<file path="config.mk">
export PLATFORM = ihp-sg13g2
export DESIGN_NAME = bus_slave_flat
export DESIGN_NICKNAME = d
export VERILOG_FILES = /design/src/rtl/bus_slave_if.sv /design/src/rtl/bus_slave.sv /design/src/flat_wrapper.sv
export SDC_FILE = /design/constraint.sdc
export NUM_CORES = 1
export LEC_CHECK = 0
export ABC_CLOCK_PERIOD_IN_PS = 1300
export BUFFER_PORTS_ARGS = -buffer_cell sg13g2_buf_4
export CAP_MARGIN = 25
export CORE_ASPECT_RATIO = 2
export CORE_MARGIN = 17
export CORE_UTILIZATION = 56
export CTS_BUF_LIST = sg13g2_buf_16
export CTS_CLUSTER_DIAMETER = 80
export DETAILED_ROUTE_END_ITERATION = 10
export MAX_ROUTING_LAYER = Metal4
export PLACE_DENSITY = 0.81
export SLEW_MARGIN = 30
export SYNTH_ARGS = -nofsm -noshare
export SYNTH_HDL_FRONTEND = slang
export SYNTH_SLANG_ARGS = --single-unit
export TNS_END_PERCENT = 100
</file>
<file path="constraint.sdc">
create_clock -name clk -period 1.3 [get_ports clk]
set_input_delay 0.065 -clock clk [delete_from_list [all_inputs] [get_ports clk]]
set_output_delay 0.065 -clock clk [all_outputs]
set_load 0.03 [all_outputs]
</file>
<file path="src/rtl/bus_slave_if.sv">
// Bus-controller and memory-side signal bundle for bus_slave.
interface bus_slave_if;
    logic        rdy;
    logic [1:0]  bus_ctrl;
    logic [7:0]  bus_in;
    logic        bus_we;
    logic        ack;
    logic [7:0]  bus_out;
    logic        mem_req;
    logic        mem_we;
    logic [23:0] mem_addr;
    logic [7:0]  mem_wdata;
    logic [7:0]  mem_rdata;
    logic        mem_ack;
    logic        err;

    modport slave (
        input  rdy, bus_ctrl, bus_in, bus_we, mem_rdata, mem_ack,
        output ack, bus_out, mem_req, mem_we, mem_addr, mem_wdata, err
    );

    modport master (
        output rdy, bus_ctrl, bus_in, bus_we, mem_rdata, mem_ack,
        input  ack, bus_out, mem_req, mem_we, mem_addr, mem_wdata, err
    );
endinterface

</file>
<file path="src/rtl/bus_slave.sv">
// Byte-serial bus slave: three address phases build a 24-bit address, a DATA
// phase performs one memory access with timeout, every phase ends in an ack.
module bus_slave #(
    parameter logic [7:0] TIMEOUT = 8'd255
) (
    input  logic        clk,
    input  logic        reset,
    bus_slave_if.slave  bus
);
    typedef enum logic [1:0] {S_IDLE, S_MEM_WAIT, S_ACK_HI} state_t;

    state_t      r_state, w_state_nxt;
    logic        r_rdy_m, r_rdy_s, r_rdy_d;
    logic        w_rise, w_tmo, w_ack, w_mem_req;
    logic [23:0] r_addr;
    logic [7:0]  r_cnt;
    logic        r_mem_we;
    logic [23:0] r_mem_addr;
    logic [7:0]  r_mem_wdata;
    logic [7:0]  r_bus_out;
    logic        r_err;

    always_ff @(posedge clk) begin
        if (reset) begin
            r_rdy_m <= 1'b0;
            r_rdy_s <= 1'b0;
            r_rdy_d <= 1'b0;
        end else begin
            r_rdy_m <= bus.rdy;
            r_rdy_s <= r_rdy_m;
            r_rdy_d <= r_rdy_s;
        end
    end

    assign w_rise = r_rdy_s & ~r_rdy_d;
    // r_cnt counts edges since mem_req rose; expiry lands TIMEOUT edges later
    assign w_tmo  = (r_cnt == TIMEOUT - 8'd1);

    always_ff @(posedge clk) begin
        if (reset) r_state <= S_IDLE;
        else       r_state <= w_state_nxt;
    end

    always_comb begin
        w_state_nxt = r_state;
        case (r_state)
            S_IDLE:     if (w_rise) w_state_nxt = (bus.bus_ctrl == 2'd3) ? S_MEM_WAIT : S_ACK_HI;
            S_MEM_WAIT: if (bus.mem_ack || w_tmo) w_state_nxt = S_ACK_HI;
            S_ACK_HI:   if (!r_rdy_s) w_state_nxt = S_IDLE;
            default:    w_state_nxt = S_IDLE;
        endcase
    end

    always_comb begin
        w_ack     = (r_state == S_ACK_HI);
        w_mem_req = (r_state == S_MEM_WAIT);
    end

    always_ff @(posedge clk) begin
        if (reset) begin
            r_addr      <= 24'd0;
            r_cnt       <= 8'd0;
            r_mem_we    <= 1'b0;
            r_mem_addr  <= 24'd0;
            r_mem_wdata <= 8'd0;
            r_bus_out   <= 8'd0;
            r_err       <= 1'b0;
        end else begin
            case (r_state)
                S_IDLE: if (w_rise) begin
                    r_cnt <= 8'd0;
                    case (bus.bus_ctrl)
                        2'd0: r_addr[7:0]   <= bus.bus_in;
                        2'd1: r_addr[15:8]  <= bus.bus_in;
                        2'd2: r_addr[23:16] <= bus.bus_in;
                        default: begin
                            r_mem_we    <= bus.bus_we;
                            r_mem_addr  <= r_addr;
                            r_mem_wdata <= bus.bus_in;
                        end
                    endcase
                end
                // an ack coinciding with expiry wins
                S_MEM_WAIT: begin
                    if (bus.mem_ack) begin
                        if (!r_mem_we) r_bus_out <= bus.mem_rdata;
                    end else if (w_tmo) begin
                        r_err <= 1'b1;
                        if (!r_mem_we) r_bus_out <= 8'hFF;
                    end else begin
                        r_cnt <= r_cnt + 8'd1;
                    end
                end
                default: ;
            endcase
        end
    end

    assign bus.ack       = w_ack;
    assign bus.mem_req   = w_mem_req;
    assign bus.mem_we    = r_mem_we;
    assign bus.mem_addr  = r_mem_addr;
    assign bus.mem_wdata = r_mem_wdata;
    assign bus.bus_out   = r_bus_out;
    assign bus.err       = r_err;
endmodule

</file>
<file path="src/flat_wrapper.sv">
// flat-port wrapper written by rule: the top's interface ports become plain ports
module bus_slave_flat 
#(
    parameter logic [7:0] TIMEOUT = 8'd255
)
  (clk, reset, bus_rdy, bus_bus_ctrl, bus_bus_in, bus_bus_we, bus_mem_rdata, bus_mem_ack, bus_ack, bus_bus_out, bus_mem_req, bus_mem_we, bus_mem_addr, bus_mem_wdata, bus_err);
  bus_slave_if bus_i ();
  input  logic clk;
  input  logic reset;
  input wire logic [$bits(bus_i.rdy)-1:0] bus_rdy;
  input wire logic [$bits(bus_i.bus_ctrl)-1:0] bus_bus_ctrl;
  input wire logic [$bits(bus_i.bus_in)-1:0] bus_bus_in;
  input wire logic [$bits(bus_i.bus_we)-1:0] bus_bus_we;
  input wire logic [$bits(bus_i.mem_rdata)-1:0] bus_mem_rdata;
  input wire logic [$bits(bus_i.mem_ack)-1:0] bus_mem_ack;
  output wire logic [$bits(bus_i.ack)-1:0] bus_ack;
  output wire logic [$bits(bus_i.bus_out)-1:0] bus_bus_out;
  output wire logic [$bits(bus_i.mem_req)-1:0] bus_mem_req;
  output wire logic [$bits(bus_i.mem_we)-1:0] bus_mem_we;
  output wire logic [$bits(bus_i.mem_addr)-1:0] bus_mem_addr;
  output wire logic [$bits(bus_i.mem_wdata)-1:0] bus_mem_wdata;
  output wire logic [$bits(bus_i.err)-1:0] bus_err;
  assign bus_i.rdy = bus_rdy;
  assign bus_i.bus_ctrl = bus_bus_ctrl;
  assign bus_i.bus_in = bus_bus_in;
  assign bus_i.bus_we = bus_bus_we;
  assign bus_i.mem_rdata = bus_mem_rdata;
  assign bus_i.mem_ack = bus_mem_ack;
  assign bus_ack = bus_i.ack;
  assign bus_bus_out = bus_i.bus_out;
  assign bus_mem_req = bus_i.mem_req;
  assign bus_mem_we = bus_i.mem_we;
  assign bus_mem_addr = bus_i.mem_addr;
  assign bus_mem_wdata = bus_i.mem_wdata;
  assign bus_err = bus_i.err;
  bus_slave #(.TIMEOUT(TIMEOUT)) u_core (.clk(clk), .reset(reset), .bus(bus_i));
endmodule
</file>
==> flow_summary_export.csv, run 1 <==
group,metric,value,unit
outcome,status,"complete, but fails checks",
outcome,violations,"max-fanout violations",
routing,routed.top_layer,"Metal4",
layout,antenna_cells,0,
clock_network,clock-sinks,79,
synth,syn-cell-area,0.00686,mm²
clock_network,cts_buffers,17,
layout,multi_input_area,0.00250,mm²
die,die_h,191,µm
power_and_ir_drop,peakVddDrop,12.5,mV
setup_path,cpPeakStageDelay,0.24,ns
setup_path,crit_fanout,8,
sta,tns,0,ns
synth,syn_inst,368,
synth,yosysWarnings,1,
setup_path,cp-end-kind,"register",
routing,postRouteAntennaNets,0,
routing,route.metal4.wl,465,µm
layout,fin_cells,543,
synth,synth_cell_types,31,
global_routing,track_usage,0.124,
clock_network,ctsResizeCount,0,
power_and_ir_drop,power_density,676,mW/mm²
setup_path,cpMaxStageDelayCell,"nand4_1",
placed_design,hpwl,9970,µm
routing,drt_wl_total,12800,µm
synth,yosysSeqAreaShare,0.564,
placed_design,port_buffers,66,
hold_path,min_path_type,"in2reg",
sta,fin_worst_skew,0.00365,ns
die,die_area,0.0214,mm²
run,maxCapViolCount,0,
setup_path,rrSetupSlack,0.09,ns
clock_network,clock_latency,0.21,ns
sta,fmax,828,MHz
sta,drv_slew,0,
clock_network,cts_post_setup_buffers_inserted,0,
global_routing,antenna_found_initial,0,
sta,rsz0062_at_grt,"false",
routing,drt_first_pass_iters,4,
clock_network,cts_max_path_buffers,2,
synth,ys_ff_latch,79,
sta,period_share,0.929,
global_routing,grt_start_max_net_pins,17,
synth,syn_avg_cell_area,18.6,µm²
routing,avgRoutedWirePerCell,23.6,µm
layout,n_fill_cell,478,
routing,wirelength_metal2,7800,µm
sta,relSlewSlack,0.836,
setup_path,arrival,1.29,ns
sta,period_needed,1.21,ns
routing,metal3WireLength,4540,µm
sta,hold_viol,0,
clock_network,cts_tree,"built",
die,taps,0,
sta,setup_viol,0,
die,core-area,0.0118,mm²
placed_design,dpl.cell_count,524,
routing,drc,0,
layout,nNetsFinal,567,
setup_path,cp.required,1.38,ns
clock_network,cts_max_level,4,
power_and_ir_drop,cellLeakagePower,0.237,µW
routing,routed_via_density,5.32,
routing,via_count,2890,
setup_path,crit_type,"reg2reg",
sta,worst_slew_pin_slew,0.412,ns
layout,area_growth,33.2,%
setup_path,reg2reg_depth,6,
die,num_rows,40,
setup_path,r2r-start,"u_core.r_state[0]",
layout,regArea,0.00387,mm²
setup_path,endpoint,"u_core.bus.mem_addr[15]",
global_routing,overflow,0,
global_routing,first_global_vias,3030,
synth,ys.flop_type,"dfrbpq_1",
die,die_w,112,µm
clock_network,cts_root_buf,"buf_16",
clock_network,clkTransAtPathRegs,0.02,ns
setup_path,critPathLaunch,"u_core.r_state[0]",
clock_network,ctsHoldBuffers,1,
die,io_pins,67,
setup_path,path_cells,"nor2_2, nand4_1, buf_4, buf_1, nand2_1, a21oi_2",
global_routing,grt_pass1_wl,20600,µm
setup_path,critPathLaunchType,"register",
routing,drt_iter0_markers,254,
setup_path,regToRegEndpoint,"u_core.bus.mem_addr[15]",
placed_design,gp_congestion,0.612,
layout,drive_gt1_frac,0.287,
sta,drv_fanout,1,
die,start_util,0.583,
report_power, final:
part	internal (µW)	switching [µW]
clock network	1880	770
logic	73.2	120
registers	3320	7.85
critical path: cells and delay by family, from the launching register on:
family	cells	cell delay [ns]
flip-flops	1	0.22
buffers and inverters	2	0.32
AO/OA/AOI/OAI	1	0.07
AND/OR/NAND/NOR	3	0.48
state kept, by name (all words and copies together), names as in the netlist:
signal                count
u_core.bus.bus_out        8
u_core.bus.err            1
u_core.bus.mem_addr      24
u_core.bus.mem_wdata      8
u_core.bus.mem_we         1
u_core.r_addr            24
u_core.r_cnt              8
u_core.r_rdy_d            1
u_core.r_rdy_m            1
u_core.r_rdy_s            1
u_core.r_state            2
routing by layer:
metal / vias up / track usage
Metal2: 1270 / 0.265
Metal3: 67 / 0.107
Metal1: 1553 / -
Metal5: - / -
Metal4: 0 / 0.00415
synth_stat cells, types with 3 or more instances:
library cell	n	share of area
nand2_1	71	0.075
or3_1	4	0.0074
buf_1	13	0.014
nand3_1	4	0.0053
a221oi_1	8	0.017
nor2b_1	15	0.020
inv_1	20	0.016
nand4_1	5	0.0079
dfrbpq_1	79	0.56
nor2_1	7	0.0074
and2_1	6	0.0079
buf_4	5	0.011
a21oi_1	28	0.037
a21oi_2	31	0.066
nand2_2	30	0.048
buf_16	3	0.020
nor3_1	4	0.0053
o21ai_1	6	0.0079
mux2_1	12	0.032
layout make-up:
cell class,instances,area share
tie cells,79,0.0627
flip-flops and latches,79,0.424
clock inverters,1,0.000596
inverters,20,0.0119
multi-input cells,243,0.274
clock buffers,17,0.0844
repair buffers,104,0.143
layout by cell type, fill, tap and decap left out, drive strengths merged:
cell         count
and4             2
a221oi           8
nand4            5
a21oi           59
buf            120
and3             1
nor2             9
nand3b           1
a21o             1
mux2            12
dfrbpq          79
nor3             5
nand3            4
inv             21
nand2b           3
o21ai            6
dlygate4sd3      1
or3              4
nor2b           16
tiehi           79
and2             6
nand2          101
worst min-delay path by stage:
stage,start,endpoint,slack [ns],cells past startpoint
after floorplan,bus_rdy,u_core.r_rdy_m,0.16,1
after global placement,bus_rdy,u_core.r_rdy_m,0.22,2
after detailed placement,bus_rdy,u_core.r_rdy_m,0.22,2
after CTS,bus_bus_we,u_core.bus.mem_we,0.009,3
after global routing,reset,u_core.bus.bus_out[0],0.003,2
final,reset,u_core.bus.bus_out[0],0.02,2
kinds of logic after synthesis:
| kind of cell | Yosys count | share of synthesized area |
|---|---|---|
| other | 1 | 0.00106 |
| and+or+nand+nor | 157 | 0.204 |
| DFF | 79 | 0.564 |
| muxes | 12 | 0.0317 |
| buffers and inverters | 45 | 0.0696 |
| AOI/OAI and AO/OA | 74 | 0.129 |
stage by stage:
stage	hold slack (ns)	setup WS, ns	cell area (µm²)	util	power [µW]
finish	0.0185	0.0922	9140	0.777	6180
global route	0.00303	0.0255	9140	0.777	6310
CTS	0.00947	0.104	9140	0.777	6200
detailed placement	0.223	0.149	8340	0.710	3540
global placement	0.222	0.195	8340	0.710	3530
floorplan	0.155	0.357	7420	-	3460
(Power assumes the default switching activity.)
==> inputs of run 2 (changes only) <==
BUFFER_PORTS_ARGS = -buffer_cell sg13g2_buf_2   (was -buffer_cell sg13g2_buf_4)
CORE_UTILIZATION = 50   (was 56)
PLACE_DENSITY = 0.74   (was 0.81)
==> flow_summary_export.csv, run 2 (synthesis gave the netlist of run 1 again) <==
group,metric,value,unit
outcome,status,"complete, but fails checks",
outcome,violations,"max-fanout violations",
clock_network,cts_buffers,17,
routing,avgRoutedWirePerCell,22.7,µm
placed_design,placed_cell_area,0.00792,mm²
sta,period_share,0.887,
die,die_area,0.0233,mm²
sta,drv_slew,0,
clock_network,cts_tree,"built",
setup_path,cp-end-kind,"register",
placed_design,hpwl,9680,µm
setup_path,critPathTopFamily,"compound AO/OA/AOI/OAI gates",
die,die_w,117,µm
clock_network,cts_root_buf,"buf_16",
sta,whs,0.0340,ns
power_and_ir_drop,p_total,6140,µW
global_routing,grt_pass1_wl,19300,µm
placed_design,dpl.cell_count,520,
power_and_ir_drop,power_density,703,mW/mm²
layout,n_fill_cell,665,
global_routing,metal3_usage,0.0978,
clock_network,cts_max_path_buffers,2,
setup_path,critPathLaunchType,"register",
placed_design,gp_congestion,0.599,
routing,postRouteAntennaNets,0,
layout,regArea,0.00387,mm²
setup_path,cp.required,1.36,ns
sta,tns,0,ns
hold_path,min_path_type,"in2reg",
sta,setup_viol,0,
layout,mostFrequentLayoutCells,"79 x dfrbpq_1, 79 x tiehi, 71 x nand2_1, 69 x buf_2, 31 x a21oi_2",
global_routing,grt_start_max_net_pins,17,
setup_path,cpMaxStageDelayCell,"o21ai_1",
sta,worst_slew_pin_slew,0.439,ns
routing,drc,0,
sta,drv_fanout,1,
clock_network,clock-sinks,79,
global_routing,first_global_vias,2955,
die,taps,0,
global_routing,overflow,0,
routing,via_count,2857,
layout,fin_cells,540,
global_routing,grt.metal4_usage,0.00248,
global_routing,antenna_found_initial,0,
sta,relSlewSlack,0.825,
die,core-area,0.0133,mm²
clock_network,clkTransAtPathRegs,0.02,ns
setup_path,arrival,1.22,ns
global_routing,busiest_layer,"Metal2",
sta,rsz0062_at_grt,"false",
layout,area_growth,27.3,%
sta,hold_viol,0,
global_routing,metal2_usage,0.224,
sta,fin_worst_skew,0.00552,ns
setup_path,path_cells,"nand4_1, nor3_2, o21ai_1, a221oi_1",
clock_network,ctsResizeCount,0,
die,io_pins,67,
layout,antenna_cells,0,
run,maxCapViolCount,0,
die,start_util,0.514,
power_and_ir_drop,peakVddDrop,6.62,mV
clock_network,clock_latency,0.21,ns
setup_path,path_buf_inv,0,
layout,nNetsFinal,564,
setup_path,crit_fanout,8,
layout,multi_input_area,0.00250,mm²
routing,routed_via_density,5.29,
clock_network,cts_post_setup_buffers_inserted,0,
layout,fin_area,0.00873,mm²
routing,drt_iter0_markers,117,
setup_path,cpPeakStageDelay,0.27,ns
power_and_ir_drop,cellLeakagePower,0.341,µW
sta,fmax,867,MHz
clock_network,cts_max_level,4,
placed_design,port_buffers,66,
setup_path,crit_type,"reg2reg",
routing,drt_first_pass_iters,4,
layout,drive_gt1_frac,0.285,
routing,drt_wl_total,12300,µm
die,num_rows,43,
die,die_h,200,µm
sta,period_needed,1.15,ns
global_routing,track_usage,0.107,
-- run 2: cell types whose count changed in the layout (fill, tap and decap cells not counted), sizes merged --
| cell | before | now |
|---|---|---|
| buf | 120 | 116 |
| dlygate4sd3 | 1 | 2 |
-- run 2: worst reg2reg max path, stage delays in order (launching register included) --
cell	delay (ns)
dfrbpq_1	0.22
nand4_1	0.17
nor3_2	0.15
o21ai_1	0.27
a221oi_1	0.19
-- run 2: repair_timing --
| item | CTS | global route |
|---|---|---|
| hold buffers | 1 | 1 |
| setup endpoints to repair | 0 | 0 |
| endpoints found under the hold margin | 1 | 1 |
-- run 2: path summary, 6_finish.rpt --
path,startpoint,to,slack [ns],cells past startpoint
setup / recovery,u_core.r_cnt[4],u_core.bus.bus_out[1],0.15,4
hold / removal,bus_mem_rdata[7],u_core.bus.bus_out[7],0.03,3
setup reg to reg,u_core.r_cnt[4],u_core.bus.bus_out[1],0.15,4
hold reg to reg,u_core.r_rdy_m,u_core.r_rdy_s,0.28,1
-- run 2: final cells by class --
type / count / area share
sequential: 79 / 0.443
clock inverter: 1 / 0.000623
inverter: 20 / 0.0125
timing repair buffer: 101 / 0.103
tie: 79 / 0.0657
clock buffer: 17 / 0.0883
multi-input combinational: 243 / 0.287
-- run 2: where the power goes --
| part | internal, µW | total (µW) | switching [µW] |
|---|---|---|---|
| registers | 3320 | 3330 | 7.71 |
| clock network | 1880 | 2640 | 753 |
| logic | 55.3 | 173 | 117 |
| total | 5260 | 6140 | 878 |
-- run 2: through the flow --
stage	util	setup slack [ns]
after detailed placement	0.594	0.140
final	0.655	0.147
after floorplan	-	0.357
after global placement	0.594	0.148
after global routing	0.655	0.0187
after CTS	0.653	0.136
-- run 2: per-layer routing --
metal / wire (µm) / part of all wire
Metal5: 0 / 0
Metal4: 531 / 0.043
Metal3: 4550 / 0.37
Metal2: 7190 / 0.59
